[src/rtl/wide_add_sched.sv]
// Round-robin scheduler that shares one 8-bit adder (no carry-in) between two
// requesters. Each wide addition runs LSB byte first; an incoming carry costs one extra +1 pass.

module Ripple_Add (
  output logic [7:0] S,
  output logic       Cout,
  input  logic [7:0] A,
  input  logic [7:0] B
);

  logic [8:0] w_c;

  always_comb begin
    w_c    = '0;
    S      = '0;
    for (int unsigned k = 0; k < 8; k++) begin
      S[k]     = A[k] ^ B[k] ^ w_c[k];
      w_c[k+1] = (A[k] & B[k]) | (w_c[k] & (A[k] ^ B[k]));
    end
    Cout = w_c[8];
  end

endmodule

module wide_add_sched #(
  parameter int unsigned NBYTES = 4
) (
  input  logic                  clk,
  input  logic                  rst_n,
  input  logic                  req0,
  input  logic                  req1,
  input  logic [8*NBYTES-1:0]   a0,
  input  logic [8*NBYTES-1:0]   b0,
  input  logic [8*NBYTES-1:0]   a1,
  input  logic [8*NBYTES-1:0]   b1,
  output logic                  gnt0,
  output logic                  gnt1,
  output logic                  busy,
  output logic                  res_valid,
  input  logic                  res_ready,
  output logic                  res_id,
  output logic [8*NBYTES-1:0]   res_sum,
  output logic                  res_cout
);

  localparam int unsigned W  = 8 * NBYTES;
  localparam int unsigned IW = (NBYTES > 1) ? $clog2(NBYTES) : 1;

  typedef enum logic [1:0] {
    S_IDLE,
    S_ADD,
    S_INC,
    S_DONE
  } state_t;

  state_t          r_state;
  logic [W-1:0]    r_opa;
  logic [W-1:0]    r_opb;
  logic [W-1:0]    r_acc;
  logic [IW-1:0]   r_i;
  logic            r_cy;
  logic            r_c1;
  logic [7:0]      r_tmp;
  logic            r_ptr;
  logic            r_gnt0;
  logic            r_gnt1;
  logic            r_busy;
  logic            r_valid;
  logic            r_id;

  logic [7:0]      w_add_a;
  logic [7:0]      w_add_b;
  logic [7:0]      w_sum;
  logic            w_cout;
  logic            w_last;
  logic            w_win;

  Ripple_Add u_add (
    .S    (w_sum),
    .Cout (w_cout),
    .A    (w_add_a),
    .B    (w_add_b)
  );

  // Adder operands only matter in ADD/INC; zero elsewhere keeps the mux simple.
  always_comb begin
    w_add_a = '0;
    w_add_b = '0;
    case (r_state)
      S_ADD: begin
        for (int unsigned b = 0; b < NBYTES; b++) begin
          if (r_i == IW'(b)) begin
            w_add_a = r_opa[8*b +: 8];
            w_add_b = r_opb[8*b +: 8];
          end
        end
      end
      S_INC: begin
        w_add_a = r_tmp;
        w_add_b = 8'd1;
      end
      default: ;
    endcase
  end

  assign w_last = (r_i == IW'(NBYTES - 1));
  // With both ports asking, ptr picks; otherwise the lone requester wins.
  assign w_win  = (req0 & req1) ? r_ptr : req1;

  always_ff @(posedge clk or negedge rst_n) begin
    if (!rst_n) begin
      r_state <= S_IDLE;
      r_opa   <= '0;
      r_opb   <= '0;
      r_acc   <= '0;
      r_i     <= '0;
      r_cy    <= 1'b0;
      r_c1    <= 1'b0;
      r_tmp   <= '0;
      r_ptr   <= 1'b0;
      r_gnt0  <= 1'b0;
      r_gnt1  <= 1'b0;
      r_busy  <= 1'b0;
      r_valid <= 1'b0;
      r_id    <= 1'b0;
    end else begin
      r_gnt0 <= 1'b0;
      r_gnt1 <= 1'b0;
      case (r_state)
        S_IDLE: begin
          if (req0 | req1) begin
            r_opa   <= w_win ? a1 : a0;
            r_opb   <= w_win ? b1 : b0;
            r_id    <= w_win;
            r_gnt0  <= ~w_win;
            r_gnt1  <= w_win;
            r_i     <= '0;
            r_cy    <= 1'b0;
            r_acc   <= '0;
            r_busy  <= 1'b1;
            r_state <= S_ADD;
          end
        end
        S_ADD: begin
          r_tmp <= w_sum;
          r_c1  <= w_cout;
          if (r_cy) begin
            r_state <= S_INC;
          end else begin
            for (int unsigned b = 0; b < NBYTES; b++) begin
              if (r_i == IW'(b)) r_acc[8*b +: 8] <= w_sum;
            end
            r_cy <= w_cout;
            if (w_last) begin
              r_valid <= 1'b1;
              r_state <= S_DONE;
            end else begin
              r_i <= r_i + IW'(1);
            end
          end
        end
        S_INC: begin
          for (int unsigned b = 0; b < NBYTES; b++) begin
            if (r_i == IW'(b)) r_acc[8*b +: 8] <= w_sum;
          end
          // tmp+1 only carries when tmp was 0xFF, which excludes c1 = 1.
          r_cy <= r_c1 | w_cout;
          if (w_last) begin
            r_valid <= 1'b1;
            r_state <= S_DONE;
          end else begin
            r_i     <= r_i + IW'(1);
            r_state <= S_ADD;
          end
        end
        S_DONE: begin
          if (res_ready) begin
            r_ptr   <= ~r_id;
            r_valid <= 1'b0;
            r_busy  <= 1'b0;
            r_state <= S_IDLE;
          end
        end
        default: r_state <= S_IDLE;
      endcase
    end
  end

  assign gnt0      = r_gnt0;
  assign gnt1      = r_gnt1;
  assign busy      = r_busy;
  assign res_valid = r_valid;
  assign res_id    = r_id;
  assign res_sum   = r_acc;
  assign res_cout  = r_cy;

endmodule

[config.mk]
export PLATFORM = asap7
export DESIGN_NAME = wide_add_sched
export DESIGN_NICKNAME = d
export VERILOG_FILES = /design/src/rtl/wide_add_sched.sv
export SDC_FILE = /design/constraint.sdc
export NUM_CORES = 1
export LEC_CHECK = 0
export BUFFER_PORTS_ARGS = -buffer_cell BUFx2_ASAP7_75t_R
export CAP_MARGIN = 20
export CORE_ASPECT_RATIO = 0.5
export CORE_MARGIN = 1.5
export CORE_UTILIZATION = 60
export CORNER = WC
export DETAILED_ROUTE_END_ITERATION = 8
export HOLD_SLACK_MARGIN = 6.0
export PLACE_DENSITY_LB_ADDON = 0.2
export SLEW_MARGIN = 5
export SYNTH_ARGS = -nofsm -noshare
export SYNTH_HDL_FRONTEND = slang
export SYNTH_SLANG_ARGS = --single-unit
[constraint.sdc]
# times in ps, capacitances in fF
create_clock -name clk -period 2830 [get_ports clk]
set_input_delay 0 -clock clk [delete_from_list [all_inputs] [get_ports clk]]
set_output_delay 0 -clock clk [all_outputs]
set_load 1 [all_outputs]
[asap7_excerpts/config.mk]
# Some lines of asap7/config.mk
# A value set with ?= is a default, which the design's own settings replace.
export DONT_USE_CELLS          = *x1p*_ASAP7* *xp*_ASAP7*
export DONT_USE_CELLS          += SDF* ICG*
export MIN_ROUTING_LAYER       ?= M2
export MIN_CLK_ROUTING_LAYER   ?= M4
export MAX_ROUTING_LAYER       ?= M7
[asap7_excerpts/tech.lef]
# Some lines of asap7/lef/asap7_tech_1x_201209.lef
LAYER M2
  TYPE ROUTING ;
  DIRECTION HORIZONTAL ;
  WIDTH 0.018 ;
  PITCH 0.045 0.036 ;
END M2
LAYER M3
  TYPE ROUTING ;
  DIRECTION VERTICAL ;
  PITCH 0.036 ;
  WIDTH 0.018 ;
END M3
LAYER M4
  TYPE ROUTING ;
  DIRECTION HORIZONTAL ;
  PITCH 0.048 ;
  WIDTH 0.024 ;
END M4
LAYER M5
  TYPE ROUTING ;
  DIRECTION VERTICAL ;
  PITCH 0.048 ;
  WIDTH 0.024 ;
END M5
LAYER M6
  TYPE ROUTING ;
  DIRECTION HORIZONTAL ;
  PITCH 0.064 ;
  WIDTH 0.032 ;
END M6
LAYER M7
  TYPE ROUTING ;
  DIRECTION VERTICAL ;
  PITCH 0.064 ;
  WIDTH 0.032 ;
  TYPE ROUTING ;
  DIRECTION VERTICAL ;
END M7
# Some lines of asap7/lef/asap7sc7p5t_28_R_1x_220121a.lef
SITE asap7sc7p5t
  CLASS CORE ;
  SIZE 0.054 BY 0.270 ;
END asap7sc7p5t
[asap7_excerpts/setRC.tcl]
# Some lines of asap7/setRC.tcl
# Resistance in kohm and capacitance in fF, per um of wire. Final timing uses extracted values instead.
set_layer_rc -layer M2 -resistance 4.62311E-02 -capacitance 1.84542E-01
set_layer_rc -layer M3 -resistance 3.63251E-02 -capacitance 1.53955E-01
set_layer_rc -layer M4 -resistance 2.03083E-02 -capacitance 1.89434E-01
set_layer_rc -layer M5 -resistance 1.93005E-02 -capacitance 1.71593E-01
set_layer_rc -layer M6 -resistance 1.18619E-02 -capacitance 1.76146E-01
set_layer_rc -layer M7 -resistance 1.25311E-02 -capacitance 1.47030E-01
set_wire_rc -signal -resistance 3.23151E-02 -capacitance 1.73323E-01
set_wire_rc -clock -resistance 5.13971E-02 -capacitance 1.44549E-01
[asap7_excerpts/cells.lib]
/* Excerpt of the cell library that the flow read, with its values unchanged. Cells: for some kinds
   of gate, the type with the most total area after synthesis of the first run. Some cells of the
   worst setup path after layout of the first run are included. Delay tables are given for some arcs
   of that path. Of an arc's conditions, only those that set its delay on the path are kept. All
   files have the units and conditions of the first. Everything else is left out. */
/* asap7/lib/NLDM/asap7sc7p5t_AO_RVT_SS_nldm_211120.lib.gz */
library (asap7sc7p5t_AO_RVT_SS_nldm_211120) {
  delay_model : table_lookup;
  capacitive_load_unit (1,ff);
  leakage_power_unit : "1pW";
  time_unit : "1ps";
  voltage_unit : "1V";
  nom_temperature : 100;
  nom_voltage : 0.63;
  operating_conditions (PVT_0P63V_100C) {
    process : 1;
    temperature : 100;
    voltage : 0.63;
  }
  cell (AOI21x1_ASAP7_75t_R) {
    area : 0.11664;
    leakage_power () {
      value : 1808.77;
    }
    pin (Y) {
      direction : output;
      function : "(!A1 * !B) + (!A2 * !B)";
    }
    pin (A1) {
      direction : input;
      capacitance : 1.02945;
      rise_capacitance : 1.02081;
      fall_capacitance : 1.02945;
    }
    pin (A2) {
      direction : input;
      capacitance : 0.885352;
      rise_capacitance : 0.885352;
      fall_capacitance : 0.883103;
    }
    pin (B) {
      direction : input;
      capacitance : 1.06635;
      rise_capacitance : 1.06635;
      fall_capacitance : 1.06424;
    }
  }
}
/* asap7/lib/NLDM/asap7sc7p5t_INVBUF_RVT_SS_nldm_220122.lib.gz */
library (asap7sc7p5t_INVBUF_RVT_SS_nldm_211120) {
  cell (INVx1_ASAP7_75t_R) {
    area : 0.04374;
    leakage_power () {
      value : 707.158;
    }
    pin (Y) {
      direction : output;
      function : "!A";
    }
    pin (A) {
      direction : input;
      capacitance : 0.578766;
      rise_capacitance : 0.578766;
      fall_capacitance : 0.578112;
    }
  }
}
/* asap7/lib/NLDM/asap7sc7p5t_OA_RVT_SS_nldm_211120.lib.gz */
library (asap7sc7p5t_OA_RVT_SS_nldm_211120) {
  lu_table_template (delay_template_7x7_x1) {
    variable_1 : input_net_transition;
    variable_2 : total_output_net_capacitance;
  }
  cell (OA211x2_ASAP7_75t_R) {
    area : 0.11664;
    leakage_power () {
      value : 2244.72;
    }
    pin (Y) {
      direction : output;
      function : "(A1 * B * C) + (A2 * B * C)";
    }
    pin (A1) {
      direction : input;
      capacitance : 0.452518;
      rise_capacitance : 0.450054;
      fall_capacitance : 0.452518;
    }
    pin (A2) {
      direction : input;
      capacitance : 0.481403;
      rise_capacitance : 0.481403;
      fall_capacitance : 0.480953;
    }
    pin (B) {
      direction : input;
      capacitance : 0.364942;
      rise_capacitance : 0.364942;
      fall_capacitance : 0.359935;
    }
    pin (C) {
      direction : input;
      capacitance : 0.375156;
      rise_capacitance : 0.375156;
      fall_capacitance : 0.368269;
    }
  }
  cell (OA21x2_ASAP7_75t_R) {
    area : 0.10206;
    pin (Y) {
      direction : output;
      function : "(A1 * B) + (A2 * B)";
      timing () {
        related_pin : "B";
        timing_sense : positive_unate;
        timing_type : combinational;
        when : "(A1 * !A2)";
        cell_rise (delay_template_7x7_x1) {
          index_1 ("5, 10, 20, 40, 80, 160, 320");
          index_2 ("1.44, 2.88, 5.76, 11.52, 23.04, 46.08, 92.16");
          values ( \
            "31.3748, 37.1879, 47.3201, 66.2706, 103.404, 177.302, 324.842", \
            "32.7354, 38.5181, 48.6489, 67.6206, 104.745, 178.646, 326.18", \
            "35.238, 41.0318, 51.1656, 70.1338, 107.277, 181.18, 328.713", \
            "40.1875, 45.9779, 56.11, 75.0625, 112.223, 186.125, 333.661", \
            "48.4416, 54.4008, 64.7197, 83.7389, 120.904, 194.813, 342.381", \
            "60.4605, 66.692, 77.1917, 96.3661, 133.995, 207.638, 355.171", \
            "77.876, 84.6309, 95.6108, 115.022, 152.373, 226.569, 374.313" \
          );
        }
      }
    }
    pin (A1) {
      direction : input;
      capacitance : 0.513005;
      rise_capacitance : 0.508331;
      fall_capacitance : 0.513005;
    }
    pin (A2) {
      direction : input;
      capacitance : 0.542924;
      rise_capacitance : 0.542924;
      fall_capacitance : 0.542145;
    }
    pin (B) {
      direction : input;
      capacitance : 0.531608;
      rise_capacitance : 0.531608;
      fall_capacitance : 0.525547;
    }
  }
}
/* asap7/lib/NLDM/asap7sc7p5t_SEQ_RVT_SS_nldm_220123.lib */
library (asap7sc7p5t_SEQ_RVT_SS_nldm_220123) {
  lu_table_template (delay_template_7x7) {
    variable_1 : input_net_transition;
    variable_2 : total_output_net_capacitance;
  }
  cell (DFFASRHQNx1_ASAP7_75t_R) {
    area : 0.37908;
    leakage_power () {
      value : 4004.39;
    }
    pin (QN) {
      direction : output;
      function : "IQN";
      timing () {
        related_pin : "CLK";
        timing_sense : non_unate;
        timing_type : rising_edge;
        cell_rise (delay_template_7x7) {
          index_1 ("5, 10, 20, 40, 80, 160, 320");
          index_2 ("0.72, 1.44, 2.88, 5.76, 11.52, 23.04, 46.08");
          values ( \
            "75.4111, 83.5419, 97.0244, 119.339, 158.132, 232.379, 380.235", \
            "77.2531, 85.3986, 98.8772, 121.191, 159.987, 234.236, 382.081", \
            "80.9714, 89.1247, 102.605, 124.919, 163.711, 237.961, 385.814", \
            "87.9139, 96.0466, 109.524, 131.846, 170.7, 245.036, 392.446", \
            "98.813, 106.946, 120.426, 142.748, 181.592, 255.913, 403.476", \
            "114.235, 122.371, 135.837, 158.144, 196.988, 271.286, 418.959", \
            "135.732, 143.872, 157.338, 179.663, 218.5, 292.651, 440.443" \
          );
        }
      }
    }
    pin (CLK) {
      direction : input;
      capacitance : 0.433982;
      rise_capacitance : 0.433982;
      fall_capacitance : 0.433396;
    }
    pin (D) {
      direction : input;
      capacitance : 0.527811;
      rise_capacitance : 0.527811;
      fall_capacitance : 0.521693;
    }
    pin (RESETN) {
      direction : input;
      capacitance : 0.704025;
      rise_capacitance : 0.704025;
      fall_capacitance : 0.701066;
    }
    pin (SETN) {
      direction : input;
      capacitance : 1.02641;
      rise_capacitance : 1.02641;
      fall_capacitance : 1.0259;
    }
    ff (IQN,IQNN) {
      clear : "!SETN";
      clocked_on : "CLK";
      next_state : "!D";
      preset : "!RESETN";
    }
  }
}
/* asap7/lib/NLDM/asap7sc7p5t_SIMPLE_RVT_SS_nldm_211120.lib.gz */
library (asap7sc7p5t_SIMPLE_RVT_SS_nldm_211120) {
  lu_table_template (delay_template_7x7_x1) {
    variable_1 : input_net_transition;
    variable_2 : total_output_net_capacitance;
  }
  cell (FAx1_ASAP7_75t_R) {
    area : 0.20412;
    pin (CON) {
      direction : output;
      function : "(!A * !B) + (!A * !CI) + (!B * !CI)";
      timing () {
        related_pin : "CI";
        timing_sense : negative_unate;
        timing_type : combinational;
        when : "(!A * B)";
        cell_rise (delay_template_7x7_x1) {
          index_1 ("5, 10, 20, 40, 80, 160, 320");
          index_2 ("0.72, 1.44, 2.88, 5.76, 11.52, 23.04, 46.08");
          values ( \
            "27.9516, 37.3704, 55.892, 92.704, 166.124, 312.832, 606.115", \
            "29.31, 38.8267, 57.3897, 94.336, 167.778, 314.371, 607.774", \
            "32.0129, 41.5366, 60.1928, 97.097, 170.549, 317.345, 610.632", \
            "38.159, 47.5405, 66.3862, 103.154, 176.615, 323.43, 616.578", \
            "48.9991, 60.1423, 78.7871, 115.905, 189.378, 335.944, 628.896", \
            "62.8874, 77.562, 102.234, 142.413, 215.432, 362.049, 653.64", \
            "81.2644, 100.136, 133.055, 185.991, 268.186, 413.807, 706.208" \
          );
        }
      }
    }
    pin (SN) {
      direction : output;
      function : "(A * B * !CI) + (A * !B * CI) + (!A * B * CI) + (!A * !B * !CI)";
    }
    pin (A) {
      direction : input;
      capacitance : 1.68142;
      rise_capacitance : 1.68142;
      fall_capacitance : 1.67812;
    }
    pin (B) {
      direction : input;
      capacitance : 1.83977;
      rise_capacitance : 1.83875;
      fall_capacitance : 1.83977;
    }
    pin (CI) {
      direction : input;
      capacitance : 1.3961;
      rise_capacitance : 1.3915;
      fall_capacitance : 1.3961;
    }
  }
  cell (NAND2x1_ASAP7_75t_R) {
    area : 0.08748;
    leakage_power () {
      value : 1019.9;
    }
    pin (Y) {
      direction : output;
      function : "(!A) + (!B)";
    }
    pin (A) {
      direction : input;
      capacitance : 0.924899;
      rise_capacitance : 0.924899;
      fall_capacitance : 0.89242;
    }
    pin (B) {
      direction : input;
      capacitance : 0.924444;
      rise_capacitance : 0.924352;
      fall_capacitance : 0.924444;
    }
  }
}
# Use of the excerpt's cells after synthesis of the first run
synth_cell_usage:
  columns: ["cell_type", "n", "total_area_um2"]
  rows:
  - ["DFFASRHQNx1", 116, 43.973]
  - ["NAND2x1", 105, 9.185]
  - ["OA211x2", 76, 8.865]
  - ["AOI21x1", 63, 7.348]
  - ["INVx1", 120, 5.249]
  - ["OA21x2", 46, 4.695]
  - ["FAx1", 7, 1.429]
  - ["other types (24)", 171, 16.490]
  - ["total", 704, 97.234]

# Worst setup path after layout of the first run, arc by arc
# Loads are pin plus wire capacitance. Wire resistance can move a delay away from a plain table lookup.
layout_path_start:
  path_kind: "register to register"
  launch_clock_arrival_ps: 126.9
layout_arcs:
  columns: ["cell_type", "arc", "edges", "wire_delay_in_ps", "input_transition_ps", "load_cap_fF", "arc_delay_ps", "out_arrival_ps"]
  rows:
  - ["DFFASRHQNx1", "CLK->QN", "rise->rise", 0.0, 23.1, 17.23, 200.7, 327.7]
  - ["BUFx2", "A->Y", "rise->rise", 0.5, 269.3, 29.61, 165.4, 493.5]
  - ["AND2x2", "B->Y", "rise->rise", 4.5, 229.5, 3.00, 74.8, 572.8]
  - ["AO221x1", "B1->Y", "rise->rise", 0.4, 35.1, 0.85, 44.1, 617.3]
  - ["OA22x2", "B1->Y", "rise->rise", 0.1, 23.9, 1.68, 38.1, 655.4]
  - ["FAx1", "CI->CON", "rise->fall", 0.2, 23.6, 2.05, 37.9, 693.6]
  - ["FAx1", "A->CON", "fall->rise", 0.2, 73.4, 1.09, 51.5, 745.3]
  - ["INVx1", "A->Y", "rise->fall", 0.1, 70.6, 1.71, 32.2, 777.7]
  - ["FAx1", "A->CON", "fall->rise", 0.0, 34.6, 0.72, 37.6, 815.3]
  - ["INVx1", "A->Y", "rise->fall", 0.0, 59.3, 2.25, 33.3, 848.6]
  - ["FAx1", "A->CON", "fall->rise", 0.3, 37.2, 1.13, 43.7, 892.6]
  - ["INVx1", "A->Y", "rise->fall", 0.1, 68.0, 2.12, 34.6, 927.3]
  - ["FAx1", "A->CON", "fall->rise", 0.2, 38.3, 0.88, 40.7, 968.2]
  - ["INVx1", "A->Y", "rise->fall", 0.1, 65.5, 1.49, 29.4, 997.7]
  - ["FAx1", "CI->CON", "fall->rise", 0.1, 31.0, 0.62, 34.1, 1031.9]
  - ["INVx1", "A->Y", "rise->fall", 0.0, 56.5, 1.64, 28.5, 1060.4]
  - ["FAx1", "CI->SN", "fall->fall", 0.1, 30.5, 5.28, 199.5, 1260.0]
  - ["NAND2x1", "A->Y", "fall->rise", 0.7, 196.3, 1.09, 59.4, 1320.1]
  - ["OA21x2", "B->Y", "rise->rise", 0.1, 64.7, 0.80, 42.7, 1362.9]
layout_capture:
  arrival_time_ps: 1363.0
  t_required_ps: 2923.8
  setup_slack_ps: 1560.7

==> results of run 1 <==
[power groups by stage]
stage          registers (W)  clock network (W)  logic (W)
6_report           0.0000858          0.0000434   0.000152
5_1_grt            0.0000859          0.0000441   0.000155
4_1_cts            0.0000831          0.0000419   0.000132
3_5_place_dp       0.0000838                  0   0.000118
3_3_place_gp       0.0000835                  0   0.000116
2_1_floorplan      0.0000785                  0   0.000101
[metrics by stage]
| stage | hold WS, ps | instance area [um^2] |
|---|---|---|
| after floorplan | -28.25 | 102.3 |
| final | 3.582 | 147.2 |
| after CTS | -64.77 | 134.2 |
| after global placement | 44.79 | 113.5 |
| after global routing | 6.416 | 147.2 |
| after detailed placement | 45.47 | 113.5 |
[cells in the mapped netlist, types with 4 or more instances]
| cell type | number | area (um^2) |
|---|---|---|
| OA21x2 | 46 | 4.695 |
| NAND2x1 | 105 | 9.185 |
| AO21x1 | 32 | 2.799 |
| NOR2x1 | 8 | 0.6998 |
| BUFx6f | 4 | 0.5832 |
| AO32x1 | 9 | 1.050 |
| OAI22x1 | 6 | 0.8748 |
| BUFx2 | 41 | 2.989 |
| AO31x2 | 4 | 0.9331 |
| OAI21x1 | 5 | 0.5832 |
| AOI21x1 | 63 | 7.348 |
| INVx1 | 120 | 5.249 |
| AND2x2 | 24 | 2.100 |
| FAx1 | 7 | 1.429 |
| DFFASRHQNx1 | 116 | 43.97 |
| OR2x2 | 9 | 0.7873 |
| OA211x2 | 76 | 8.865 |
| AND3x1 | 9 | 0.7873 |
[state kept, by name, indices dropped and copies added (netlist names)]
register / count
r_tmp: 8
r_ptr: 1
res_cout: 1
gnt0: 1
r_opa: 32
res_valid: 1
res_sum: 32
r_i: 2
gnt1: 1
res_id: 1
r_state: 2
r_opb: 32
busy: 1
r_c1: 1
[layout make-up]
class	count	share of cell area, %
clock buffer	20	2.615
clock inverter	12	0.9310
inverter	123	3.694
multi-input combinational	416	29.86
sequential	116	29.87
tap	64	1.268
tie	116	3.447
timing repair buffer	568	28.32
[layer usage]
layer  track usage [%]  routed length [um]  up-vias
M5               4.602                 313       45
M3               26.17                1792     1859
M7             0.06757                   0        -
M6             0.04925                  27        0
M2               29.12                 972     5306
M1                   -                   -     3503
M4               5.012                 945      374
[worst register-to-register path: stages, from the launching register on]
cell and delay [ps]:
DFFASRHQNx1 201, BUFx2 166, AND2x2 79, AO221x1 44, OA22x2 38, FAx1 38, FAx1 52, INVx1 32
FAx1 38, INVx1 33, FAx1 44, INVx1 35, FAx1 41, INVx1 29, FAx1 34, INVx1 29
FAx1 200, NAND2x1 60, OA21x2 43
[worst max path at each step]
stage	startpoint	endpoint	slack, ps	cells past startpoint
6_report	r_i[1]	res_sum[31]	1561	18
5_1_grt	r_i[1]	res_sum[23]	1558	18
4_1_cts	r_i[1]	res_sum[23]	1636	18
3_5_place_dp	r_i[1]	res_sum[23]	1652	18
3_3_place_gp	r_i[1]	res_sum[7]	1690	18
2_1_floorplan	r_i[1]	res_sum[7]	1858	20
[logic make-up (layout without fill, tap and decap cells)]
family	Yosys count	after routing	synth area share (%)
adder cells (fa/ha/maj)	7	7	1.469
other	1	116	0.04498
AO/OA/AOI/OAI	247	247	28.92
flip-flops	116	116	45.22
AND/OR/NAND/NOR	161	161	14.63
buffers and inverters	171	723	9.537
XOR/XNOR	1	1	0.1649
==> run summary, run 1 <==
===============================================================================================
Switching portion of total power                                                         40.91%
Post-layout min period                                                                  1269 ps
Data required time at the worst endpoint                                                2924 ps
Die width                                                                              21.00 um
H-tree levels                                                                                 4
Multi-input gate area in the final layout                                            43.96 um^2
Leading register cell type out of synthesis                                         DFFASRHQNx1
Synthesized area per cell                                                           0.1381 um^2
Maxcap violations                                                                             0
Synth unique cells                                                                           31
Setup tns final                                                                            0 ps
Number of cells after detailed placement                                                   1013
Layout Area Growth over Synthesis                                                        51.40%
Crit path arrival time                                                                  1363 ps
Cell depth of the worst flop-to-flop path                                                    18
Count of synthesis-stage warnings from yosys                                                  1
Startpoint of the worst-slack reg-to-reg timing path                                     r_i[1]
Status                                                                                completed
Util after Layout                                                                        94.75%
Total grt overflow                                                                            0
Clock Power Share                                                                         15.4%
Sequential group share of total power                                                     30.5%
Worst-case vdd ir drop                                                                 816.5 uV
Clock input transition at the sequential cells of the worst setup and hold paths          23 ps
Kind of cell with the highest combined delay on the critical path                   adder cells
Clock insertion delay at the later pin of the skew report                                130 ps
Total I/O pin count                                                                         171
Bufs and invs on worst path                                                                   6
Routed length per placed instance                                                      2.823 um
Ant. Diodes                                                                                   0
Most common cell after layout, fill and taps aside                                        BUFx2
Sw Pwr                                                                              0.0001150 W
Final clock period utilization by the worst path                                         44.85%
Critical path class                                                                register to register
Placeable core region                                                                155.4 um^2
List of cells traversed by the critical path                                       BUFx2 > AND2x2 > AO221x1 > OA22x2 > FAx1 > FAx1 > INVx1 > FAx1 > INVx1 > FAx1 > INVx1 > FAx1 > INVx1 > FAx1 > INVx1 > FAx1 > NAND2x1 > OA21x2
Maximum number of pins on one net before global-route repair                                 92
Setup repair after global routing missed its margin                                       false
Cell with the biggest individual delay on the critical path                         DFFASRHQNx1
Post-DR vias/cell                                                                         7.726
Vias in the first global route                                                             8135
Slowest cell delay on critical path                                                      201 ps
RePlAce Congestion                                                                       0.5886
Effective utilization at floorplan                                                       62.58%
Total half-perimeter wirelength after legalization and detailed placement               1746 um
Fmax                                                                                  787.9 MHz
Max-slew violation total from the final report                                                0
Share of flip-flops with an asynchronous set or reset after synthesis                    100.0%
Design Power                                                                        0.0002812 W
Pint                                                                                0.0001646 W
Commonest cells after routing, fill and taps aside                                 BUFx2 (564), INVx1 (120), DFFASRHQNx1 (116), TIEHIx1 (116), NAND2x1 (105)
Share of synthesized area occupied by flip-flops and latches                             45.22%
Final Hold Viols                                                                              0
Aggregate routed wire length                                                            4051 um
Net count reported at finish                                                               1498
Root Driver                                                                               BUFx4
DRT iter0 DRCs                                                                              401
Setup-failing EPs final                                                                       0
Clock buffer count from CTS                                                                  17
Row Count                                                                                    32
Final worst-path setup slack                                                            1561 ps
Slack of the worst reg-to-reg path                                                      1561 ps
Static power due to leakage                                                             1557 nW
Clk_skew                                                                               10.07 ps
Number of hold buffers added after cts                                                      211
Worst r2r dst                                                                       res_sum[31]
Overall routing resource usage                                                           13.21%
Fill cells                                                                                  287
Cell count after synthesis                                                                  704
Final non-filler cell total                                                                1435
Global-route wire length before repair                                                  4252 um
Worst slew slack as a fraction of its limit                                              2.101%
Proportion of power drawn by combinational gates                                          54.1%
Netlist area before placement                                                        97.23 um^2
Seq cells post-synth                                                                        116
Number of buffer cells added on primary ports                                               170
Measured slew at the worst slew-check pin                                              313.3 ps
Power density over cell area                                                       1910 nW/um^2
Category of the worst setup path capture point                                         register
Maximum buffer depth of the clock tree                                                        2
Cell occurring most often along the worst timing path                                      FAx1
Detailed Routing Iterations Pass 1                                                            5
CTS Sinks                                                                                   116
Count of unresolved DRC violations after routing                                              0
Area of all sequential standard cells                                                43.97 um^2
Vias post-DR                                                                             11.09k
Detail Route Antenna Nets                                                                     0
Vertical extent of the die                                                             12.00 um
Post-placement setup slack                                                              1652 ps
CP max FO                                                                                    35
Floorplan die area                                                                   252.1 um^2
Worst setup SP type                                                                    register
Share of post-route cells with drive strength above 1                                    56.09%
Clock tree from TritonCTS                                                                  done
Post-CTS setup buffer count                                                                   0
Tightest Hold Check Type                                                           input port to asynchronous set/reset pin
===============================================================================================
Power figures use the tool's default switching activity.
==> run 2: changes to the inputs <==
--- a/config.mk
+++ b/config.mk
@@ -9,7 +9,7 @@
 export CAP_MARGIN = 20
 export CORE_ASPECT_RATIO = 0.5
 export CORE_MARGIN = 1.5
-export CORE_UTILIZATION = 60
+export CORE_UTILIZATION = 50
 export CORNER = WC
 export DETAILED_ROUTE_END_ITERATION = 8
 export HOLD_SLACK_MARGIN = 6.0
==> constraint.sdc (replaced) <==
# times in ps, capacitances in fF
create_clock -name clk -period 1130 [get_ports clk]
set_input_delay 0 -clock clk [delete_from_list [all_inputs] [get_ports clk]]
set_output_delay 0 -clock clk [all_outputs]
set_load 1 [all_outputs]
==> run 2 against run 1 <==
  * Sequential share of layout area shrank 0.17 points
  * Power increased by 140%
  * Register-to-register slack lost 1500 ps
  * Global-route usage is 2.6 points lower
  * Maximum frequency up 23%
  * Sequential power increased by 140%
  * Final cell count up 0.98%
  * Clock skew down 1.5 ps
  * Hold slack better by 0.32 ps
  * Setup slack got worse by 1500 ps
  * Critical endpoint is now res_sum[22]
==> run summary, run 2 (synthesis results as in run 1) <==
===============================================================================================
Ant. Diodes                                                                                   0   unchanged
Clk_skew                                                                               8.563 ps   -1.503 ps
Design Power                                                                        0.0006783 W   +140%
Root Driver                                                                               BUFx4
DRT iter0 DRCs                                                                              190   -53%
Count of unresolved DRC violations after routing                                              0   unchanged
Proportion of power drawn by combinational gates                                          53.5%   -0.6 points
Row Count                                                                                    36   +13%
Die width                                                                              22.72 um   +8.2%
Bufs and invs on worst path                                                                   5   -1
CP max FO                                                                                    18   -49%
Maximum buffer depth of the clock tree                                                        2   unchanged
Kind of cell with the highest combined delay on the critical path                   adder cells
Cell occurring most often along the worst timing path                                      FAx1
Switching portion of total power                                                         37.08%   -3.8 points
Crit path arrival time                                                                  1123 ps   -240 ps
Pint                                                                                0.0004252 W   +160%
Clock Power Share                                                                         16.2%   +0.8 points
Post-DR vias/cell                                                                         6.511   -16%
Vias post-DR                                                                               9435   -15%
Commonest cells after routing, fill and taps aside                                 BUFx2 (570), INVx1 (120), DFFASRHQNx1 (116), TIEHIx1 (116), NAND2x1 (105)
Data required time at the worst endpoint                                                1219 ps   -1705 ps
Final Hold Viols                                                                              0   unchanged
Detail Route Antenna Nets                                                                     0   unchanged
Clock tree from TritonCTS                                                                  done
Clock buffer count from CTS                                                                  17   unchanged
CTS Sinks                                                                                   116   unchanged
Power density over cell area                                                       4582 nW/um^2   +140%
Worst-case vdd ir drop                                                                  2042 uV   +150%
Fmax                                                                                  967.2 MHz   +23%
Vias in the first global route                                                             7943   -2.4%
Static power due to leakage                                                             1573 nW   +1.0%
Slowest cell delay on critical path                                                      188 ps   -12 ps
Fill cells                                                                                  864   +200%
Total I/O pin count                                                                         171   unchanged
Worst setup SP type                                                                    register
List of cells traversed by the critical path                                       INVx2 > OA211x2 > OA21x2 > OAI21x1 > FAx1 > FAx1 > INVx1 > FAx1 > INVx1 > FAx1 > INVx1 > FAx1 > INVx1 > FAx1 > NAND2x1 > OA21x2
Effective utilization at floorplan                                                       50.89%   -12 points
Critical path class                                                                register to register
H-tree levels                                                                                 4   unchanged
Most common cell after layout, fill and taps aside                                        BUFx2
Sw Pwr                                                                              0.0002515 W   +120%
Share of post-route cells with drive strength above 1                                    56.28%   +0.19 points
Placeable core region                                                                191.1 um^2   +23%
Total grt overflow                                                                            0   unchanged
Worst slew slack as a fraction of its limit                                              13.24%   +11 points
Max-slew violation total from the final report                                                0   unchanged
Aggregate routed wire length                                                            2902 um   -28%
Clock insertion delay at the later pin of the skew report                                122 ps   -7 ps
Detailed Routing Iterations Pass 1                                                            4   -1
Category of the worst setup path capture point                                         register
Cell with the biggest individual delay on the critical path                                FAx1
Setup tns final                                                                            0 ps   unchanged
Vertical extent of the die                                                             12.86 um   +7.2%
Maxcap violations                                                                             0   unchanged
Floorplan die area                                                                   292.2 um^2   +16%
Layout Area Growth over Synthesis                                                        52.26%
Overall routing resource usage                                                           10.59%   -2.6 points
Post-layout min period                                                                  1034 ps   -235.4 ps
Global-route wire length before repair                                                  3950 um   -7.1%
Maximum number of pins on one net before global-route repair                                 92   unchanged
Setup-failing EPs final                                                                       0   unchanged
Net count reported at finish                                                               1505   +0.47%
Number of buffer cells added on primary ports                                               170   unchanged
Sequential group share of total power                                                     30.4%   about the same
Clock input transition at the sequential cells of the worst setup and hold paths          22 ps   -2 ps
Final clock period utilization by the worst path                                         91.49%   +47 points
Tightest Hold Check Type                                                           input port to asynchronous set/reset pin
Routed length per placed instance                                                      2.003 um   -29%
RePlAce Congestion                                                                       0.6036   +2.5%
Status                                                                                completed
Total half-perimeter wirelength after legalization and detailed placement               1785 um   +2.3%
Measured slew at the worst slew-check pin                                              277.6 ps   -35.66 ps
Setup repair after global routing missed its margin                                       false
===============================================================================================
run 2: cell count changes in the layout (fill, tap and decap cells not counted), moves of 2 or more:
cell,before,now
BUFx3,1,3
BUFx10,18,20
BUFx8,1,4
INVx5,4,0
INVx6,2,0
BUFx2,564,570
run 2: repair_timing:
action,in CTS,in global routing
hold buffers,215,174
endpoints found under the hold margin,139,71
setup buffers,0,1
setup endpoints to repair,0,5
run 2: final cells by class:
class                      count  area, um^2  area share (%)
tie                          116       5.074           3.427
multi-input combinational    416       43.96           29.69
timing repair buffer         575       42.22           28.52
clock inverter                 5      0.4228          0.2856
tap                           72       2.100           1.418
clock buffer                  26       4.855           3.280
sequential                   116       43.97           29.70
inverter                     123       5.438           3.673
run 2: worst register-to-register path: cells and delay by family, from the launching register on:
family / cells / stage delay, ps
AOI/OAI and AO/OA: 4 / 230
and+or+nand+nor: 1 / 52
adders and majority gates: 6 / 400
DFF: 1 / 134
buffers and inverters: 5 / 188
run 2: per-layer routing:
layer	track usage, %	share of wire, %	up-vias	wire, um
M1	-	-	3516	-
M6	0	0	0	0
M3	20.36	49	817	1411
M5	3.369	4.9	0	141
M7	0	0	-	0
M4	3.714	13	137	386
M2	24.65	33	4965	963
run 2: power by group through the flow:
stage | clock network, W | logic (W) | registers (W)
floorplan | 0 | 0.000251 | 0.000196
detailed placement | 0 | 0.000303 | 0.000206
finish | 0.000110 | 0.000363 | 0.000206
CTS | 0.000110 | 0.000336 | 0.000205
global placement | 0 | 0.000298 | 0.000206
global route | 0.000114 | 0.000380 | 0.000208
run 2: final timing paths:
path / slack, ps / to / start / cells after the start
min: 4 / res_sum[20] / rst_n / 6
max in group asynchronous: 1036 / r_opa[7] / rst_n / 5
min reg2reg: 87 / busy / busy / 1
max: 96 / res_sum[22] / r_i[0] / 16
min in group clk: 15 / r_opb[6] / b0[6] / 7
max reg2reg: 96 / res_sum[22] / r_i[0] / 16
run 2: stage by stage:
| stage | instances | utilization, % | setup WS (ps) | instance area (um^2) | hold slack [ps] |
|---|---|---|---|---|---|
| finish | 1449 | 77.49 | 96.13 | 148.0 | 3.898 |
| global route | 1449 | 77.49 | 50.18 | 148.0 | 12.06 |
| CTS | 1274 | 70.80 | 36.47 | 135.3 | -63.14 |
| global placement | 1028 | 59.78 | 65.09 | 114.2 | 38.95 |
| floorplan | 819 | - | 157.7 | 102.3 | -28.25 |
| detailed placement | 1028 | 59.78 | 41.48 | 114.2 | 40.09 |
==> run 3: changes to the inputs <==
--- a/config.mk
+++ b/config.mk
@@ -9,11 +9,12 @@
 export CAP_MARGIN = 20
 export CORE_ASPECT_RATIO = 0.5
 export CORE_MARGIN = 1.5
-export CORE_UTILIZATION = 50
+export CORE_UTILIZATION = 56
 export CORNER = WC
 export DETAILED_ROUTE_END_ITERATION = 8
 export HOLD_SLACK_MARGIN = 6.0
 export PLACE_DENSITY_LB_ADDON = 0.2
+export RECOVER_POWER = 50
 export SLEW_MARGIN = 5
 export SYNTH_ARGS = -nofsm -noshare
 export SYNTH_HDL_FRONTEND = slang
==> constraint.sdc (replaced) <==
# times in ps, capacitances in fF
create_clock -name clk -period 1110 [get_ports clk]
set_input_delay 0 -clock clk [delete_from_list [all_inputs] [get_ports clk]]
set_output_delay 0 -clock clk [all_outputs]
set_load 1 [all_outputs]
==> run 3 against run 2 <==
  * The flow now finishes with violations (max-slew violations)
  * Critical path depth did not move
  * Non-clock buffer count rose by 2
  * Utilization rose by 9.3 points
  * Combinational power rose by 5%
  * Power rose by 3.5%
  * Clock power barely moved
  * Critical path type unchanged
==> run summary, run 3 (synthesis results as in run 1) <==
===============================================================================================
Critical path class                                                                register to register
Commonest cells after routing, fill and taps aside                                 BUFx2 (572), INVx1 (120), DFFASRHQNx1 (116), TIEHIx1 (116), NAND2x1 (105)
CTS Sinks                                                                                   116   unchanged
Count of unresolved DRC violations after routing                                              0   unchanged
RePlAce Congestion                                                                       0.5986   -0.83%
Clock input transition at the sequential cells of the worst setup and hold paths          25 ps   +3 ps
Static power due to leakage                                                             1567 nW   -0.41%
Root Driver                                                                               BUFx4
Violated checks                                                                    max-slew violations
Max-slew violation total from the final report                                               77   +77
DRT iter0 DRCs                                                                              297   +56%
Net count reported at finish                                                               1507   +0.13%
Vias in the first global route                                                             7950   +0.088%
Wire length on M4                                                                        606 um   +57%
Final Hold Viols                                                                              0   unchanged
Post-layout min period                                                                  1060 ps   +26.16 ps
Fmax                                                                                  943.4 MHz   -2.5%
Placeable core region                                                                170.5 um^2   -11%
Util after Layout                                                                        86.76%   +9.3 points
Total grt overflow                                                                            0   unchanged
CP max FO                                                                                    34   +16
Share of post-route cells with drive strength above 1                                    56.38%   +0.095 points
Clock buffer count from CTS                                                                  17   unchanged
Final non-filler cell total                                                                1448   -0.069%
Maxcap violations                                                                             0   unchanged
Detail Route Antenna Nets                                                                     0   unchanged
Row Count                                                                                    34   -5.6%
Vias post-DR                                                                             10.34k   +9.6%
Measured slew at the worst slew-check pin                                              580.3 ps   +302.7 ps
M2 wire length                                                                           937 um   -2.7%
Vertical extent of the die                                                             12.32 um   -4.2%
Routed length per placed instance                                                      2.412 um   +20%
DR WL M3                                                                                1720 um   +22%
Worst-case vdd ir drop                                                                  2432 uV   +19%
Die width                                                                              21.64 um   -4.8%
Data required time at the worst endpoint                                                1199 ps   -20 ps
H-tree levels                                                                                 4   unchanged
Setup repair after global routing missed its margin                                       false
Power density over cell area                                                       4746 nW/um^2   +3.6%
Ant. Diodes                                                                                   0   unchanged
Worst slack on hold paths                                                              13.05 ps   +9.151 ps
Layout Area Growth over Synthesis                                                        52.17%   about the same
Detailed Routing Iterations Pass 1                                                            4   unchanged
Category of the worst setup path capture point                                         register
Aggregate routed wire length                                                            3492 um   +20%
Total I/O pin count                                                                         171   unchanged
Number of cells after detailed placement                                                   1025   -0.29%
Maximum buffer depth of the clock tree                                                        2   unchanged
Worst slew slack as a fraction of its limit                                             -81.36%   -95 points
Setup-failing EPs final                                                                       0   unchanged
Effective utilization at floorplan                                                       57.02%   +6.1 points
Number of buffer cells added on primary ports                                               170   unchanged
Design Power                                                                        0.0007022 W   +3.5%
Final clock period utilization by the worst path                                         95.50%   +4.0 points
Crit path arrival time                                                                  1149 ps   +26 ps
Overall routing resource usage                                                           11.49%   +0.90 points
Setup tns final                                                                            0 ps   unchanged
Clock tree from TritonCTS                                                                  done
Global-route wire length before repair                                                  3914 um   -0.91%
Floorplan die area                                                                   266.5 um^2   -8.8%
Total half-perimeter wirelength after legalization and detailed placement               1769 um   -0.88%
Post-DR vias/cell                                                                         7.140   +9.6%
Worst setup SP type                                                                    register
Most common cell after layout, fill and taps aside                                        BUFx2
Clk_skew                                                                               9.567 ps   +1.004 ps
Tightest Hold Check Type                                                           input port to register
Multi-input gate area in the final layout                                            43.96 um^2   unchanged
Clock insertion delay at the later pin of the skew report                                124 ps   +2 ps
Area of all sequential standard cells                                                43.97 um^2   unchanged
Fill cells                                                                                  528   -39%
Status                                                                             finished, violations left
Maximum number of pins on one net before global-route repair                                 77   -16%
===============================================================================================
[run 3: final cells by class]
| cell class | count | share of cell area [%] |
|---|---|---|
| clock inverters | 12 | 0.9263 |
| well taps | 68 | 1.340 |
| multi-input cells | 416 | 29.71 |
| clock buffers | 20 | 2.651 |
| repair buffers | 577 | 28.55 |
| inverters | 123 | 3.676 |
| tie cells | 116 | 3.429 |
| flip-flops and latches | 116 | 29.72 |
[run 3: worst paths after layout]
| kind | cells after the start | endpoint | start | slack [ps] |
|---|---|---|---|---|
| hold reg to reg | 1 | busy | busy | 86 |
| setup / recovery | 16 | res_sum[6] | r_i[1] | 50 |
| max in group asynchronous | 6 | r_opa[17] | rst_n | 847 |
| hold / removal | 7 | r_opb[1] | b0[1] | 13 |
| min in group asynchronous | 5 | res_sum[5] | rst_n | 33 |
| setup reg to reg | 16 | res_sum[6] | r_i[1] | 50 |
[run 3: timing repair]
action	CTS	global route
setup buffers	0	1
endpoints found under the setup margin	0	1
hold buffers	216	174
endpoints found under the hold margin	150	71
[run 3: power by group]
group          switching (W)  total (W)  internal [W]
logic               0.000192   0.000382      0.000189
clock network      0.0000473   0.000110     0.0000622
registers          0.0000376   0.000211      0.000173
[run 3: per-layer routing]
layer  vias to the layer above  global-route usage [%]  part of all wire (%)
M1                        3521                       -                     -
M4                         231                   4.584                    17
M7                           -                       0                     0
M2                        5232                   25.41                    27
M5                           2                   3.789                   6.4
M6                           0                       0                 0.086
M3                        1352                   22.67                    49
[run 3: worst max-delay path, stage by stage, from the launching register on]
cell and delay (ps):
DFFASRHQNx1 160, BUFx5 107, AND2x2 56, AO221x1 45, OA22x2 40, FAx1 36, FAx1 45, INVx1 31
FAx1 36, INVx1 30, FAx1 37, INVx1 29, FAx1 37, INVx1 28, FAx1 209, NAND2x1 51
OA21x2 40
[run 3: stage by stage]
stage,worst slack (ps),cell area [um^2]
floorplan,137.7,102.3
global placement,69.13,114.2
detailed placement,51.92,114.2
CTS,45.99,135.3
global route,37.90,148.0
finish,49.97,148.0
